### config.mk
export PLATFORM = ihp-sg13g2
export DESIGN_NAME = axi_burst_read_master
export DESIGN_NICKNAME = d
export VERILOG_FILES = /design/src/rtl/axi_rd_pkg.sv /design/src/rtl/axi_rd_addr_gen.sv /design/src/rtl/axi_burst_read_master.sv
export SDC_FILE = /design/constraint.sdc
export NUM_CORES = 1
export LEC_CHECK = 0
export ABC_AREA = 0
export BUFFER_PORTS_ARGS = -buffer_cell sg13g2_buf_2
export CAP_MARGIN = 0
export CORE_UTILIZATION = 40
export DETAILED_ROUTE_END_ITERATION = 8
export GPL_ROUTABILITY_DRIVEN = 0
export GPL_TIMING_DRIVEN = 0
export PLACE_DENSITY = 0.73
export SYNTH_ARGS = -nofsm -noshare
export SYNTH_HDL_FRONTEND = slang
export SYNTH_HIERARCHICAL = 1
export SYNTH_SLANG_ARGS = --single-unit
### constraint.sdc
create_clock -name ACLK -period 3.3 [get_ports ACLK]
set_input_delay 0.66 -clock ACLK [delete_from_list [all_inputs] [get_ports ACLK]]
set_output_delay 0.66 -clock ACLK [all_outputs]
set_load 0.05 [all_outputs]
### src/rtl/axi_rd_pkg.sv
// -----------------------------------------------------------------------------
// axi_rd_pkg
// Shared constants and types for the AXI4 burst read master:
//   - RRESP codes, INCR burst encoding, buffered/modifiable ARCACHE value
//   - 4 KB page size that no burst may cross
//   - top-level FSM state enum
//   - clog2 helper usable in localparam expressions
// -----------------------------------------------------------------------------
package axi_rd_pkg;

  localparam logic [1:0] RESP_OKAY   = 2'b00;
  localparam logic [1:0] RESP_EXOKAY = 2'b01;
  localparam logic [1:0] RESP_SLVERR = 2'b10;
  localparam logic [1:0] RESP_DECERR = 2'b11;

  localparam logic [1:0] BURST_INCR  = 2'b01;
  localparam logic [3:0] CACHE_BUF   = 4'b0011;

  localparam int unsigned PAGE_BYTES = 4096;

  typedef enum logic [1:0] {
    ST_IDLE = 2'd0,
    ST_RUN  = 2'd1,
    ST_DONE = 2'd2
  } state_e;

  // Smallest r with 2**r >= value (0 for value <= 1).
  function automatic int clog2(input int unsigned value);
    int r;
    r = 0;
    for (int i = 0; i < 32; i++) begin
      if ((32'd1 << i) < value) r = i + 1;
    end
    return r;
  endfunction

endpackage

### src/rtl/axi_rd_addr_gen.sv
// -----------------------------------------------------------------------------
// axi_rd_addr_gen
// Read-address generator: holds the running issue address / remaining beat
// count, clamps each burst to the max length and to the 4 KB page, and runs
// the AR handshake.
// Ports:
//   clk, rst_n          clock, async active-low reset
//   load                latch load_addr / load_beats (request accepted)
//   issue_en            top FSM is in RUN
//   slot_free           fewer than the maximum bursts are in flight
//   arready             AR channel ready from the slave
//   arvalid/araddr/arlen registered AR outputs, stable until accepted
//   ar_fire             AR handshake strobe for the outstanding counter
// -----------------------------------------------------------------------------
module axi_rd_addr_gen
  import axi_rd_pkg::*;
#(
  parameter int ADDR_WIDTH    = 32,
  parameter int DATA_WIDTH    = 64,
  parameter int MAX_BURST_LEN = 16,
  parameter int BEATS_WIDTH   = 16
) (
  input  logic                   clk,
  input  logic                   rst_n,
  input  logic                   load,
  input  logic [ADDR_WIDTH-1:0]  load_addr,
  input  logic [BEATS_WIDTH-1:0] load_beats,
  input  logic                   issue_en,
  input  logic                   slot_free,
  input  logic                   arready,
  output logic                   arvalid,
  output logic [ADDR_WIDTH-1:0]  araddr,
  output logic [7:0]             arlen,
  output logic                   ar_fire
);

  localparam int ADDR_LSB = clog2(DATA_WIDTH / 8);

  logic [ADDR_WIDTH-1:0]  issue_addr_q, issue_addr_d;
  logic [BEATS_WIDTH-1:0] issue_left_q, issue_left_d;
  logic                   arvalid_q, arvalid_d;
  logic [ADDR_WIDTH-1:0]  araddr_q, araddr_d;
  logic [7:0]             arlen_q, arlen_d;

  logic [31:0] page_room;
  logic [31:0] burst_len;
  logic [31:0] fired_beats;

  // Sub-beat address bits are discarded: every beat is full width.
  logic unused_lsbs;
  assign unused_lsbs = ^load_addr[ADDR_LSB-1:0];

  assign ar_fire = arvalid_q & arready;

  always_comb begin
    // NOTE: every always_comb output gets a default first so no path can
    // leave it unassigned and infer a latch.
    issue_addr_d = issue_addr_q;
    issue_left_d = issue_left_q;
    arvalid_d    = arvalid_q;
    araddr_d     = araddr_q;
    arlen_d      = arlen_q;

    // Beats left before the next 4 KB page boundary.
    page_room = (32'(PAGE_BYTES) - 32'(issue_addr_q[11:0])) >> ADDR_LSB;
    burst_len = 32'(issue_left_q);
    if (burst_len > 32'(MAX_BURST_LEN)) burst_len = 32'(MAX_BURST_LEN);
    if (burst_len > page_room)          burst_len = page_room;

    // The accepted burst length is recovered from the registered ARLEN.
    fired_beats = 32'(arlen_q) + 32'd1;

    if (load) begin
      issue_addr_d = {load_addr[ADDR_WIDTH-1:ADDR_LSB], {ADDR_LSB{1'b0}}};
      issue_left_d = load_beats;
    end else if (ar_fire) begin
      arvalid_d    = 1'b0;
      issue_addr_d = issue_addr_q + ADDR_WIDTH'(fired_beats << ADDR_LSB);
      issue_left_d = issue_left_q - BEATS_WIDTH'(fired_beats);
    end else if (issue_en && (issue_left_q != '0) && slot_free && !arvalid_q) begin
      araddr_d  = issue_addr_q;
      arlen_d   = 8'(burst_len - 32'd1);
      arvalid_d = 1'b1;
    end
  end

  // NOTE: sequential state uses non-blocking assignments only, so every flop
  // samples the pre-edge value of every other flop.
  always_ff @(posedge clk or negedge rst_n) begin
    if (!rst_n) begin
      issue_addr_q <= '0;
      issue_left_q <= '0;
      arvalid_q    <= 1'b0;
      araddr_q     <= '0;
      arlen_q      <= '0;
    end else begin
      issue_addr_q <= issue_addr_d;
      issue_left_q <= issue_left_d;
      arvalid_q    <= arvalid_d;
      araddr_q     <= araddr_d;
      arlen_q      <= arlen_d;
    end
  end

  assign arvalid = arvalid_q;
  assign araddr  = araddr_q;
  assign arlen   = arlen_q;

endmodule

### src/rtl/axi_burst_read_master.sv
// -----------------------------------------------------------------------------
// axi_burst_read_master
// Read-only AXI4 master. Splits a request of req_beats beats starting at
// req_addr into INCR bursts (max C_MAX_BURST_LEN beats, never crossing 4 KB),
// keeps up to C_MAX_OUTSTANDING bursts in flight, and streams R data straight
// through to a valid/ready consumer.
// Ports:
//   ACLK, ARESETN        clock, async active-low reset (deasserted synchronously)
//   M_AXI_AR* / M_AXI_R* AXI4 read address and read data channels
//   req_valid/req_ready  request handshake (ready only in IDLE)
//   req_addr, req_beats  start byte address and total beat count (0 allowed)
//   dout_*               returned data, valid/ready, last beat of request
//   busy, done, rd_err   status: not idle, completion pulse, sticky error
// -----------------------------------------------------------------------------
module axi_burst_read_master
  import axi_rd_pkg::*;
#(
  parameter int C_M_AXI_THREAD_ID_WIDTH = 1,
  parameter int C_M_AXI_ADDR_WIDTH      = 32,
  parameter int C_M_AXI_DATA_WIDTH      = 64,
  parameter int C_M_AXI_ARUSER_WIDTH    = 1,
  parameter int C_M_AXI_RUSER_WIDTH     = 1,
  parameter int C_MAX_BURST_LEN         = 16,
  parameter int C_MAX_OUTSTANDING       = 4,
  parameter int C_REQ_BEATS_WIDTH       = 16
) (
  input  logic                               ACLK,
  input  logic                               ARESETN,
  output logic [C_M_AXI_THREAD_ID_WIDTH-1:0] M_AXI_ARID,
  output logic [C_M_AXI_ADDR_WIDTH-1:0]      M_AXI_ARADDR,
  output logic [7:0]                         M_AXI_ARLEN,
  output logic [2:0]                         M_AXI_ARSIZE,
  output logic [1:0]                         M_AXI_ARBURST,
  output logic [1:0]                         M_AXI_ARLOCK,
  output logic [3:0]                         M_AXI_ARCACHE,
  output logic [2:0]                         M_AXI_ARPROT,
  output logic [3:0]                         M_AXI_ARQOS,
  output logic [C_M_AXI_ARUSER_WIDTH-1:0]    M_AXI_ARUSER,
  output logic                               M_AXI_ARVALID,
  input  logic                               M_AXI_ARREADY,
  input  logic [C_M_AXI_THREAD_ID_WIDTH-1:0] M_AXI_RID,
  input  logic [C_M_AXI_DATA_WIDTH-1:0]      M_AXI_RDATA,
  input  logic [1:0]                         M_AXI_RRESP,
  input  logic                               M_AXI_RLAST,
  input  logic [C_M_AXI_RUSER_WIDTH-1:0]     M_AXI_RUSER,
  input  logic                               M_AXI_RVALID,
  output logic                               M_AXI_RREADY,
  input  logic                               req_valid,
  output logic                               req_ready,
  input  logic [C_M_AXI_ADDR_WIDTH-1:0]      req_addr,
  input  logic [C_REQ_BEATS_WIDTH-1:0]       req_beats,
  output logic [C_M_AXI_DATA_WIDTH-1:0]      dout_data,
  output logic                               dout_valid,
  input  logic                               dout_ready,
  output logic                               dout_last,
  output logic                               busy,
  output logic                               done,
  output logic                               rd_err
);

  localparam int ADDR_LSB = clog2(C_M_AXI_DATA_WIDTH / 8);
  localparam int OUT_W    = clog2(C_MAX_OUTSTANDING + 1);
  localparam logic [C_REQ_BEATS_WIDTH-1:0] BEATS_ONE = C_REQ_BEATS_WIDTH'(1);
  localparam logic [OUT_W-1:0]             OUT_ONE   = OUT_W'(1);
  localparam logic [OUT_W-1:0]             OUT_MAX   = OUT_W'(C_MAX_OUTSTANDING);

  // Reset asserts asynchronously and releases two clocks after ARESETN rises.
  logic [1:0] rst_sync_q;
  logic       rst_n;

  always_ff @(posedge ACLK or negedge ARESETN) begin
    if (!ARESETN) rst_sync_q <= 2'b00;
    else          rst_sync_q <= {rst_sync_q[0], 1'b1};
  end
  assign rst_n = rst_sync_q[1];

  state_e                       state_q, state_d;
  logic [C_REQ_BEATS_WIDTH-1:0] rx_left_q, rx_left_d;
  logic [OUT_W-1:0]             outstanding_q, outstanding_d;
  logic                         rd_err_q, rd_err_d;
  logic                         busy_q, busy_d;
  logic                         done_q, done_d;

  logic run;
  logic accept;
  logic ar_fire;
  logic r_fire;
  logic rlast_fire;

  assign run        = (state_q == ST_RUN);
  assign req_ready  = (state_q == ST_IDLE);
  assign accept     = req_ready & req_valid;
  assign r_fire     = run & M_AXI_RVALID & dout_ready;
  assign rlast_fire = r_fire & M_AXI_RLAST;

  // IDs and user sideband are not used by this master.
  logic unused_sideband;
  assign unused_sideband = ^{M_AXI_RID, M_AXI_RUSER};

  axi_rd_addr_gen #(
    .ADDR_WIDTH    (C_M_AXI_ADDR_WIDTH),
    .DATA_WIDTH    (C_M_AXI_DATA_WIDTH),
    .MAX_BURST_LEN (C_MAX_BURST_LEN),
    .BEATS_WIDTH   (C_REQ_BEATS_WIDTH)
  ) u_addr_gen (
    .clk        (ACLK),
    .rst_n      (rst_n),
    .load       (accept),
    .load_addr  (req_addr),
    .load_beats (req_beats),
    .issue_en   (run),
    .slot_free  (outstanding_q < OUT_MAX),
    .arready    (M_AXI_ARREADY),
    .arvalid    (M_AXI_ARVALID),
    .araddr     (M_AXI_ARADDR),
    .arlen      (M_AXI_ARLEN),
    .ar_fire    (ar_fire)
  );

  always_comb begin
    state_d       = state_q;
    rx_left_d     = rx_left_q;
    outstanding_d = outstanding_q;
    rd_err_d      = rd_err_q;
    busy_d        = busy_q;
    done_d        = 1'b0;

    unique case (state_q)
      ST_IDLE: begin
        if (req_valid) begin
          rx_left_d     = req_beats;
          outstanding_d = '0;
          rd_err_d      = 1'b0;
          busy_d        = 1'b1;
          if (req_beats == '0) begin
            state_d = ST_DONE;
            done_d  = 1'b1;
          end else begin
            state_d = ST_RUN;
          end
        end
      end
      ST_RUN: begin
        if (r_fire) begin
          rx_left_d = rx_left_q - BEATS_ONE;
          if (M_AXI_RRESP != RESP_OKAY) rd_err_d = 1'b1;
          if (rx_left_q == BEATS_ONE) begin
            state_d = ST_DONE;
            done_d  = 1'b1;
          end
        end
        // A burst issued and another retired in the same cycle cancel out.
        unique case ({ar_fire, rlast_fire})
          2'b10:   outstanding_d = outstanding_q + OUT_ONE;
          2'b01:   outstanding_d = outstanding_q - OUT_ONE;
          default: outstanding_d = outstanding_q;
        endcase
      end
      ST_DONE: begin
        state_d = ST_IDLE;
        busy_d  = 1'b0;
      end
      default: state_d = ST_IDLE;
    endcase
  end

  always_ff @(posedge ACLK or negedge rst_n) begin
    if (!rst_n) begin
      state_q       <= ST_IDLE;
      rx_left_q     <= '0;
      outstanding_q <= '0;
      rd_err_q      <= 1'b0;
      busy_q        <= 1'b0;
      done_q        <= 1'b0;
    end else begin
      state_q       <= state_d;
      rx_left_q     <= rx_left_d;
      outstanding_q <= outstanding_d;
      rd_err_q      <= rd_err_d;
      busy_q        <= busy_d;
      done_q        <= done_d;
    end
  end

  // Zero-latency data path; gated by RUN so nothing leaks out while idle or in reset.
  assign dout_valid   = run & M_AXI_RVALID;
  assign dout_data    = M_AXI_RDATA;
  assign dout_last    = dout_valid & (rx_left_q == BEATS_ONE);
  assign M_AXI_RREADY = run & dout_ready;

  assign busy   = busy_q;
  assign done   = done_q;
  assign rd_err = rd_err_q;

  assign M_AXI_ARID    = '0;
  assign M_AXI_ARSIZE  = 3'(ADDR_LSB);
  assign M_AXI_ARBURST = BURST_INCR;
  assign M_AXI_ARLOCK  = 2'b00;
  assign M_AXI_ARCACHE = CACHE_BUF;
  assign M_AXI_ARPROT  = 3'b000;
  assign M_AXI_ARQOS   = 4'b0000;
  assign M_AXI_ARUSER  = '0;

endmodule

---- Yosys cells after proc, flatten, opt, wreduce, memory -nomap -nowiden ----
Index checks and enable logic that the tools add are counted.
cells by class
  add/subtract/negate cells ............... 8
  $lt $le $gt $ge ......................... 3
  equal/unequal tests ..................... 10
  mux-type cells .......................... 30
  bitwise logic cells ..................... 9
  reductions and logical operators ........ 19
operator list
  cell                      count
  $mux W16                  5
  $mux W32                  2
  $add A32 B32 Y32          1
  $pmux W16 S2              1
  $gt A16 B29 Y1            1
  $eq A16 B1 Y1 const B     1
  $gt A16 B5 Y1 const B     1
  $logic_not A16 Y1         1
  $reduce_bool A16 Y1       1
  $sub A16 B1 Y16 const B   1
  $sub A16 B16 Y16          1
  $sub A13 B12 Y14 const A  1
  $pmux W3 S2               2
  $reduce_and A3 Y1         4
  $mux W1                   10
  $reduce_bool A2 Y1        5
  $add A8 B1 Y9 const B     1
  $mux W2                   4
  $mux W8                   1
  $sub A8 B1 Y8 const B     1
  $and A1 B1 Y1             7
  $ne A2 B1 Y1 const B      3
  $pmux W1 S2               3
  $eq A2 B1 Y1 const B      2
  14 further kinds          19
word-level totals
  flip-flop bits (word level) ............. 115
  input port bits ......................... 123
  logic and storage cells ................. 91

---- Logic depth before layout (Yosys ltp) ----
Gate-level depths: netlist of run 1.
  word-level depth ........................ 7
  depth in mapped cells ................... 12
  gate-level depth less buffers ........... 8

---- Cells and area by module ----
Netlist of run 1, hierarchy kept.
by module, submodules not included
  module                 times used  cells each  area each (µm²)  seq. area each (µm²)
  axi_rd_addr_gen        1           525         8,964.4          3,919.1
  axi_burst_read_master  1           278         3,472.3          1,273.7

---- Worst setup path after synthesis of run 1 ----
No wires, ideal clock.
  path kind ............................... input port to flip-flop
  from .................................... input port req_valid
  to ...................................... register u_addr_gen.issue_addr_q[9]
  setup time .............................. 0.122 ns
  arrival time ............................ 1.954 ns
  data required time ...................... 3.178 ns
  path slack .............................. 1.225 ns
  stages on the path ...................... 7
  path through ............................ nand2b_1 -> nor2_1 -> buf_1 -> buf_1 -> buf_1 -> dlygate4sd2_1 -> mux2_1
between the ends
  cells in the longest elaborated chain, start to end .. 2
  elaborated cells between the ends (all ways) .. 3
ends and longest elaborated chain
  what                                                   RTL line                     source
  from (decl)                                            axi_burst_read_master.sv:48  input logic req_valid,
  $and A1 B1 Y1 *                                        axi_burst_read_master.sv:92  assign accept = req_ready & req_valid;
  named net accept                                       axi_burst_read_master.sv:85  logic accept;
  $mux W32 / $reduce_bool A2 Y1 (equally long branches)  --
  to (signal assigned)                                   axi_rd_addr_gen.sv:97        issue_addr_q <= issue_addr_d;
  to (decl)                                              axi_rd_addr_gen.sv:39        logic [ADDR_WIDTH-1:0] issue_addr_q, issue_addr_d;
The timed path passes the listed nets; every way through them passes the cells marked *.
A chain may end at the register's enable or synchronous reset.

---- Final worst setup path of run 1 ----
  from .................................... input port req_valid
  to ...................................... register u_addr_gen.araddr_q[4] (netlist: u_addr_gen/araddr[4])
between the ends
  cells in the longest elaborated chain, start to end .. 3
ends and longest elaborated chain
  what                         RTL line                     source
  $and A1 B1 Y1                axi_burst_read_master.sv:92
  named net accept             axi_burst_read_master.sv:85
  $not A1 Y1 (no line)         --
  $reduce_and A3 Y1 (no line)  --
  to (signal assigned)         axi_rd_addr_gen.sv:100       araddr_q <= araddr_d;
  to (decl)                    axi_rd_addr_gen.sv:42        logic [ADDR_WIDTH-1:0] araddr_q, araddr_d;
The timed path passes the listed nets, and every way through them passes these cells.

==> flow_metrics.tcl, run 1 <==
set metrics [dict create \
    port-buffer-count 162 \
    dp_hpwl_um 25500 \
    cts_max_level 4 \
    p_leak_nw 1050 \
    drc 0 \
    syn-cell-area_mm2 0.0124 \
    synth_cells 803 \
    multi_input_area_mm2 0.00560 \
    critPathBufInv 9 \
    drt-pass1-iter-count 5 \
    drtAntennaViolNets 0 \
    n_fill_cell 1780 \
    final_net_count 1187 \
    antenna_found_initial 0 \
    slew_violations 0 \
    violations "max-fanout violations" \
    min_period_ns 2.84 \
    synth_area_per_cell_um2 15.5 \
    hold_class "reg -> reg" \
    crit_arrival_ns 3.02 \
    wirelength_metal2_um 15000 \
    finalSetupTns_ns 0 \
    coreArea_mm2 0.0305 \
    clk_path_buf_depth 2 \
    cpMostUsedCell "buf_1" \
    finalSetupViolCount 0 \
    relSlewSlack_pct 83.3 \
    cts.hold.buffers_added 0 \
    netlist.area_leader.share_pct 41.8 \
    root_buffer "buf_8" \
    vias_per_cell 6.02 \
    peakVddDrop_mv 7.09 \
    num_rows 46 \
    final_core_util_pct 50.0 \
    die_width_um 211 \
    path_clk_slew_ns 0.03 \
    worstPathCellList "buf_2 -> nand2b_1 -> nor2_1 -> buf_1 -> buf_1 -> buf_1 -> nor2_1 -> nand3_1 -> a21o_1 -> buf_8 -> buf_16 -> buf_1 -> buf_16 -> buf_1 -> nand2_2 -> o21ai_1" \
    via_count 6430 \
    skew_ns 0.0171 \
    path_class "in -> reg" \
    synthToLayoutAreaGrowth_pct 22.8 \
    outcome "complete, but fails checks" \
    synth_cell_type_count 41 \
    yosysTopAreaCell "dfrbpq_1" \
    ys.warnings.count 4 \
    n_antenna_cell 0 \
    fmax_mhz 352 \
    pwr_density_cell_mw_per_mm2 338 \
    metal3_length_um 14800 \
    worst_slew_pin_slew_ns 0.420 \
    fp.dieH_um 211 \
    dr_wl_metal4_um 1580 \
    crit_path_end_kind "register" \
    grt_pass1_wl_um 46700 \
    critPathTopFamily "buffers and inverters" \
    num_tap_cells 0 \
    insertion_delay_ns 0.31 \
    worstSetupStartpointType "input pin" \
    seq_area_mm2 0.00519 \
    rsz0062_at_grt "no" \
    wl_per_cell_um 29.3 \
    synth_area_leaders "dfrbpq_1 (42%), buf_1 (6.7%), mux2_1 (6.0%), o21ai_1 (4.0%), nand2_1 (3.4%)" \
    post-cts-setup-buffers 0 \
    drt_iter0_markers 485 \
    globalRouteOverflowTotal 0 \
    hold_violations 0 \
    cts_tree "built" \
    cap_violations 0 \
    cts_num_sinks 106 \
    synth_seq_cells 106 \
    worstPathRequired_ns 3.48 \
    initial_core_util_pct 40.7 \
    grt_pass1_vias 6647 \
    timing.final.crit_share_pct 86.0 \
    whs_ns 0.193 \
    drive_gt1_share_pct 21.1 \
    cts_buffers 17 \
    dieArea_mm2 0.0447 \
    yosysSeqAreaShare_pct 41.8 \
    cp_max_fo 8 \
    post_cts_resized 0 \
    drv_fanout 1 \
    total_power_w 0.00516 \
    grt_max_degree 17 \
    cp_slowest_stage_delay_ns 0.36 \
    wl_um 31300 \
    ios 255 \
    crit_slowest_cell "nor2_1" \
    synthFlopType "dfrbpq_1" \
    gr-usage-all-layers_pct 9.26 \
]
==> power breakdown <==
| group | switching (W) | internal [W] |
|---|---|---|
| sequential | 0.000154 | 0.00216 |
| clock | 0.000378 | 0.000732 |
| combinational | 0.000964 | 0.000766 |
==> final timing paths <==
kind,slack [ns],depth (start not counted),endpoint,startpoint
worst max-delay path,0.46,16,u_addr_gen/araddr[4],req_valid
worst max register to register,0.62,15,u_addr_gen/araddr[4],state_q[0]
min in group asynchronous,0.52,1,rst_sync_q[0],ARESETN
max in group asynchronous,2.05,4,u_addr_gen/araddr[22],rst_sync_q[1]
worst min-delay path,0.19,0,rst_sync_q[1],rst_sync_q[0]
worst min register to register,0.19,0,rst_sync_q[1],rst_sync_q[0]
==> cells in the final DEF, fill, tap and decap left out, types with 29 or more instances in the layout <==
cell | synthesis | routed
inv_1 | 29 | 35
nand3_1 | 44 | 44
buf_2 | 1 | 163
nand2_1 | 58 | 58
buf_1 | 115 | 174
dfrbpq_1 | 106 | 106
nor2b_1 | 29 | 29
o21ai_1 | 55 | 55
nor2_1 | 37 | 37
mux2_1 | 41 | 41
==> routing by layer <==
metal | global-route usage (%) | part of all wire, %
Metal2 | 21.4 | 48
Metal3 | 15.5 | 47
Metal4 | 0.743 | 5.1
Metal5 | 0 | 0.15
==> layout make-up <==
type | count | area share [%]
Buffer | 143 | 9.53
Clock buffer | 17 | 4.91
Clock inverter | 6 | 0.214
Inverter | 31 | 1.13
Multi-Input combinational cell | 520 | 36.6
Sequential cell | 106 | 34.0
Tie cell | 24 | 1.14
Timing Repair Buffer | 221 | 12.4
==> state kept, by name, indices dropped and copies added, names as in the netlist <==
| name | cells |
|---|---|
| u_addr_gen/araddr | 29 |
| u_addr_gen/issue_addr_q | 29 |
| rx_left_q | 16 |
| u_addr_gen/issue_left_q | 16 |
| u_addr_gen/arlen | 5 |
| outstanding_q | 3 |
| rst_sync_q | 2 |
| state_q | 2 |
| busy | 1 |
| done | 1 |
| rd_err | 1 |
| u_addr_gen/arvalid | 1 |
==> metrics by stage <==
step	worst slack (ns)	area, um2	cells
5_1_grt	0.265	15300	1068
2_1_floorplan	1.16	12600	824
4_1_cts	0.444	15300	1068
6_report	0.461	15300	1068
3_3_place_gp	0.445	14100	986
3_5_place_dp	0.126	14500	1045
==> cell families (layout without fill, tap and decap cells) <==
group / count (synthesis) / after routing / synth area share [%]
buffers and inverters: 174 / 418 / 13.1
AOI/OAI and AO/OA: 128 / 128 / 10.7
xor gates and xnor gates: 38 / 38 / 4.44
muxes: 43 / 43 / 6.30
DFF: 106 / 106 / 41.8
and+or+nand+nor: 311 / 311 / 23.5
other: 3 / 24 / 0.175
==> cell usage after synthesis, types with 6 or more instances <==
cell type  count
a21o_1        11
a21oi_1       20
a221oi_1      15
a22oi_1       27
and2_1        17
and3_1         8
and4_1         6
buf_1        115
buf_4          9
buf_8         14
dfrbpq_1     106
inv_1         29
mux2_1        41
nand2_1       58
nand2_2        6
nand2b_1      24
nand3_1       44
nand3b_1       6
nand4_1       23
nor2_1        37
nor2b_1       29
nor3_1        18
nor4_1         9
o21ai_1       55
or2_1          8
xnor2_1       22
xor2_1        16
No activity file was read; power rests on OpenSTA's default activity.
==> run 2: changes to the inputs <==
--- a/config.mk
+++ b/config.mk
@@ -8,11 +8,12 @@
 export ABC_AREA = 0
 export BUFFER_PORTS_ARGS = -buffer_cell sg13g2_buf_2
 export CAP_MARGIN = 0
-export CORE_UTILIZATION = 40
+export CORE_UTILIZATION = 56
+export CTS_BUF_LIST = sg13g2_buf_4 sg13g2_buf_8
 export DETAILED_ROUTE_END_ITERATION = 8
 export GPL_ROUTABILITY_DRIVEN = 0
 export GPL_TIMING_DRIVEN = 0
-export PLACE_DENSITY = 0.73
+export PLACE_DENSITY = 0.95
 export SYNTH_ARGS = -nofsm -noshare
 export SYNTH_HDL_FRONTEND = slang
 export SYNTH_HIERARCHICAL = 1
==> flow_metrics.tcl, run 2 (same netlist as run 1, synthesis figures left out) <==
set metrics [dict create \
    cp-startpoint "req_valid" \
    dp.cells 1045 \
    drc 0 \
    r2r_end "u_addr_gen/araddr[16]" \
    drv_fanout 1 \
    die_width_um 184 \
    drt-pass1-iter-count 5 \
    drt_iter0_markers 640 \
    min_path_cells 0 \
    via_count 6862 \
    multi_input_area_mm2 0.00560 \
    n_antenna_cell 0 \
    drive_gt1_share_pct 21.1 \
    cts_tree "built" \
    final_cell_mix "buf_1 (174), buf_2 (163), dfrbpq_1 (106)" \
    relSlewSlack_pct 82.0 \
    timing.final.crit_share_pct 89.9 \
    fin_cells 1068 \
    pwr_density_cell_mw_per_mm2 320 \
    slew_violations 0 \
    hold_violations 0 \
    antenna_found_initial 0 \
    seq_area_mm2 0.00519 \
    clkPwrFrac_pct 14.7 \
    num_rows 39 \
    worstSetupStartpointType "input pin" \
    clk_path_buf_depth 2 \
    coreArea_mm2 0.0219 \
    worst_slew_pin_slew_ns 0.451 \
    cts_buffers 17 \
    gr-usage-all-layers_pct 12.1 \
    critPathTopFamily "buffers and inverters" \
    final_net_count 1187 \
    power.share.sequential_pct 48.5 \
    vias_per_cell 6.43 \
    rsz0062_at_grt "no" \
    dieArea_mm2 0.0339 \
    hold_class "reg -> reg" \
    r2r-start "state_q[0]" \
    wl_um 31000 \
    min_period_ns 2.97 \
    dp_hpwl_um 25000 \
    globalRouteOverflowTotal 0 \
    worstPathRequired_ns 3.40 \
    cap_violations 0 \
    cp_slowest_stage_delay_ns 0.35 \
    fmax_mhz 337 \
    critical_path_depth 16 \
    initial_core_util_pct 56.9 \
    ff2ff_path_depth 15 \
    violations "max-fanout violations" \
    crit_path_end_kind "register" \
    final_common_cell "buf_1" \
    post_cts_resized 0 \
    layout_setup_ws_ns 0.334 \
    worstPathCellList "buf_2 -> nand2b_1 -> nor2_1 -> buf_1 -> buf_1 -> buf_1 -> nor2_1 -> nand3_1 -> a21o_1 -> buf_8 -> buf_16 -> buf_1 -> buf_16 -> buf_1 -> nand2_2 -> o21ai_1" \
    grt_pass1_vias 6687 \
    cts.hold.buffers_added 0 \
    switchingPower_w 0.00146 \
    skew_ns 0.0132 \
    fp.dieH_um 184 \
    grt_max_degree 17 \
    p_leak_nw 550 \
    cts_num_sinks 106 \
    crit_arrival_ns 3.06 \
    n_fill_cell 996 \
    outcome "complete, but fails checks" \
    finalSetupViolCount 0 \
    path_clk_slew_ns 0.03 \
    port-buffer-count 162 \
    num_tap_cells 0 \
    internal_power_w 0.00331 \
    root_buffer "buf_8" \
    ios 255 \
    cpMostUsedCell "buf_1" \
    path_class "in -> reg" \
    synthToLayoutAreaGrowth_pct 20.0 \
    dp_slack_ns 0.167 \
    grt_pass1_wl_um 46900 \
    insertion_delay_ns 0.24 \
    min-delay-start "rst_sync_q[0]" \
    drtAntennaViolNets 0 \
    peakVddDrop_mv 6.36 \
    cp_max_fo 8 \
    wl_per_cell_um 29.0 \
    p_sw_share_pct 30.7 \
    critPathBufInv 9 \
    r2r_slack_ns 0.55 \
    total_power_w 0.00477 \
    whs_ns 0.197 \
    crit_slowest_cell "nor2_1" \
    power_frac_comb_pct 36.8 \
    finalSetupTns_ns 0 \
    post-cts-setup-buffers 0 \
    cts_max_level 4 \
    min_to "rst_sync_q[1]" \
]
-- run 2: routing by layer --
metal	wire (um)	part of all wire, %	up-vias	global-route usage, %
Metal5	11	0.035	-	0
Metal4	2740	8.8	3	0.544
Metal3	13800	44	439	19.1
Metal2	14500	47	3136	29.9
Metal1	-	-	3284	-
-- run 2: power groups by stage --
stage / Sequential (W) / Combinational (W) / Clock (W)
final: 0.00232 / 0.00176 / 0.000700
after global routing: 0.00234 / 0.00187 / 0.000745
after CTS: 0.00232 / 0.00174 / 0.000702
after detailed placement: 0.00233 / 0.00173 / 0
after global placement: 0.00235 / 0.00162 / 0
after floorplan: 0.00256 / 0.00105 / 0
-- run 2: worst max-delay path by stage --
stage	to	slack, ns
after floorplan	busy	1.16
after global routing	u_addr_gen/araddr[16]	0.22
after detailed placement	u_addr_gen/araddr[16]	0.17
after CTS	u_addr_gen/araddr[16]	0.40
after global placement	rd_err	0.54
final	u_addr_gen/araddr[16]	0.33
-- run 2: worst register-to-register path, delay by kind of cell (launching register included) --
| family | cells | stage delay (ns) |
|---|---|---|
| AO/OA/AOI/OAI | 2 | 0.16 |
| AND/OR/NAND/NOR | 5 | 0.77 |
| flip-flops | 1 | 0.22 |
| buffers and inverters | 8 | 1.45 |
-- run 2: cell type report --
class / instances / share of cell area, %
Tie cell: 24 / 1.17
Timing Repair Buffer: 221 / 12.7
Clock buffer: 17 / 2.69
Inverter: 31 / 1.16
Sequential cell: 106 / 34.8
Clock inverter: 6 / 0.219
Buffer: 143 / 9.75
Multi-Input combinational cell: 520 / 37.5
-- run 2: per-stage QoR --
step	utilization, %	area, um2
detailed placement	66.3	14500
floorplan	-	12600
global placement	64.3	14100
finish	68.2	14900
CTS	68.2	14900
global route	68.2	14900
==> run 3: changes to the inputs <==
--- a/config.mk
+++ b/config.mk
@@ -8,7 +8,7 @@
 export ABC_AREA = 0
 export BUFFER_PORTS_ARGS = -buffer_cell sg13g2_buf_2
 export CAP_MARGIN = 0
-export CORE_UTILIZATION = 56
+export CORE_UTILIZATION = 58
 export CTS_BUF_LIST = sg13g2_buf_4 sg13g2_buf_8
 export DETAILED_ROUTE_END_ITERATION = 8
 export GPL_ROUTABILITY_DRIVEN = 0
==> flow_metrics.tcl, run 3 (same netlist as run 1, synthesis figures left out) <==
set metrics [dict create \
    outcome "complete, but fails checks" \
    violations "max-fanout violations" \
    num_tap_cells 0 \
    fmax_mhz 342 \
    path_class "in -> reg" \
    root_buffer "buf_8" \
    cts_num_sinks 106 \
    relSlewSlack_pct 83.4 \
    drv_fanout 1 \
    wl_per_cell_um 29.9 \
    synthToLayoutAreaGrowth_pct 19.9 \
    whs_ns 0.201 \
    grt_pass1_wl_um 47400 \
    worstSetupStartpointType "input pin" \
    cts_max_level 4 \
    fp.dieH_um 181 \
    coreArea_mm2 0.0210 \
    initial_core_util_pct 59.3 \
    final_cell_mix "buf_1 (173), buf_2 (163), dfrbpq_1 (106)" \
    dieArea_mm2 0.0329 \
    worst_slew_pin_slew_ns 0.416 \
    post_cts_resized 0 \
    worstPathRequired_ns 3.40 \
    final_common_cell "buf_1" \
    post-cts-setup-buffers 0 \
    drt-pass1-iter-count 5 \
    finalSetupViolCount 0 \
    port-buffer-count 162 \
    drtAntennaViolNets 0 \
    insertion_delay_ns 0.24 \
    timing.final.crit_share_pct 88.6 \
    drive_gt1_share_pct 21.1 \
    slew_violations 0 \
    vias_per_cell 6.44 \
    num_rows 38 \
    cts_buffers 17 \
    total_power_w 0.00480 \
    p_leak_nw 497 \
    gr-usage-all-layers_pct 12.6 \
    cts_tree "built" \
    drt_iter0_markers 555 \
    path_clk_slew_ns 0.03 \
    skew_ns 0.00876 \
    drc 0 \
    grt_max_degree 17 \
    die_width_um 181 \
    pwr_density_cell_mw_per_mm2 322 \
    ios 255 \
    cp_max_fo 8 \
    globalRouteOverflowTotal 0 \
    rsz0062_at_grt "no" \
    finalSetupTns_ns 0 \
    via_count 6868 \
    min_period_ns 2.92 \
    antenna_found_initial 0 \
    hold_class "reg -> reg" \
    final_net_count 1186 \
    crit_arrival_ns 3.02 \
    hold_violations 0 \
    wl_um 31900 \
    grt_pass1_vias 6657 \
    dp_hpwl_um 25500 \
    cap_violations 0 \
    crit_path_end_kind "register" \
    clk_path_buf_depth 2 \
    final_core_util_pct 71.2 \
    n_antenna_cell 0 \
    cts.hold.buffers_added 0 \
    peakVddDrop_mv 4.11 \
]
## run 3: changes by cell type in the layout (fill, tap and decap cells not counted)
cell	change
buf_1	-1
## run 3: worst paths after layout
path / slack (ns) / from / end / cells past startpoint
worst min register to register: 0.20 / rst_sync_q[0] / rst_sync_q[1] / 0
max in group asynchronous: 1.97 / rst_sync_q[1] / u_addr_gen/issue_addr_q[29] / 4
worst min-delay path: 0.20 / rst_sync_q[0] / rst_sync_q[1] / 0
worst max register to register: 0.61 / state_q[0] / u_addr_gen/araddr[16] / 15
worst max-delay path: 0.38 / req_valid / u_addr_gen/araddr[16] / 16
min in group asynchronous: 0.53 / rst_sync_q[1] / u_addr_gen/issue_addr_q[8] / 1
## run 3: per-layer routing
metal	wire [um]	global-route usage, %	vias up
Metal3	13300	18.5	478
Metal1	-	-	3273
Metal2	15600	32.5	3101
Metal5	129	0	-
Metal4	2890	1.01	16
## run 3: critical path, cell delays in order
cell      delay, ns
buf_2          0.06
nand2b_1       0.10
nor2_1         0.35
buf_1          0.19
buf_1          0.20
buf_1          0.21
nor2_1         0.08
nand3_1        0.09
a21o_1         0.12
buf_8          0.10
buf_16         0.07
buf_1          0.25
buf_16         0.15
buf_1          0.22
nand2_2        0.10
o21ai_1        0.05
## run 3: report_power, final
part	switching [W]	internal [W]	total, W
combinational	0.00101	0.000766	0.00178
clock	0.000322	0.000382	0.000704
sequential	0.000157	0.00216	0.00232
## run 3: metrics by stage
| step | setup slack [ns] | instance area (um2) | instances |
|---|---|---|---|
| 6_report | 0.378 | 14900 | 1067 |
| 4_1_cts | 0.437 | 14900 | 1067 |
| 3_3_place_gp | 0.527 | 14100 | 986 |
| 5_1_grt | 0.247 | 14900 | 1067 |
| 3_5_place_dp | 0.169 | 14500 | 1044 |
| 2_1_floorplan | 1.16 | 12600 | 824 |
## run 3: layout make-up
type	instances	area [um2]
Timing Repair Buffer	220	1890
Inverter	31	172
Fill cell	903	6050
Clock buffer	17	401
Clock inverter	6	32.7
Tie cell	24	174
Sequential cell	106	5190
Buffer	143	1460
Multi-Input combinational cell	520	5600
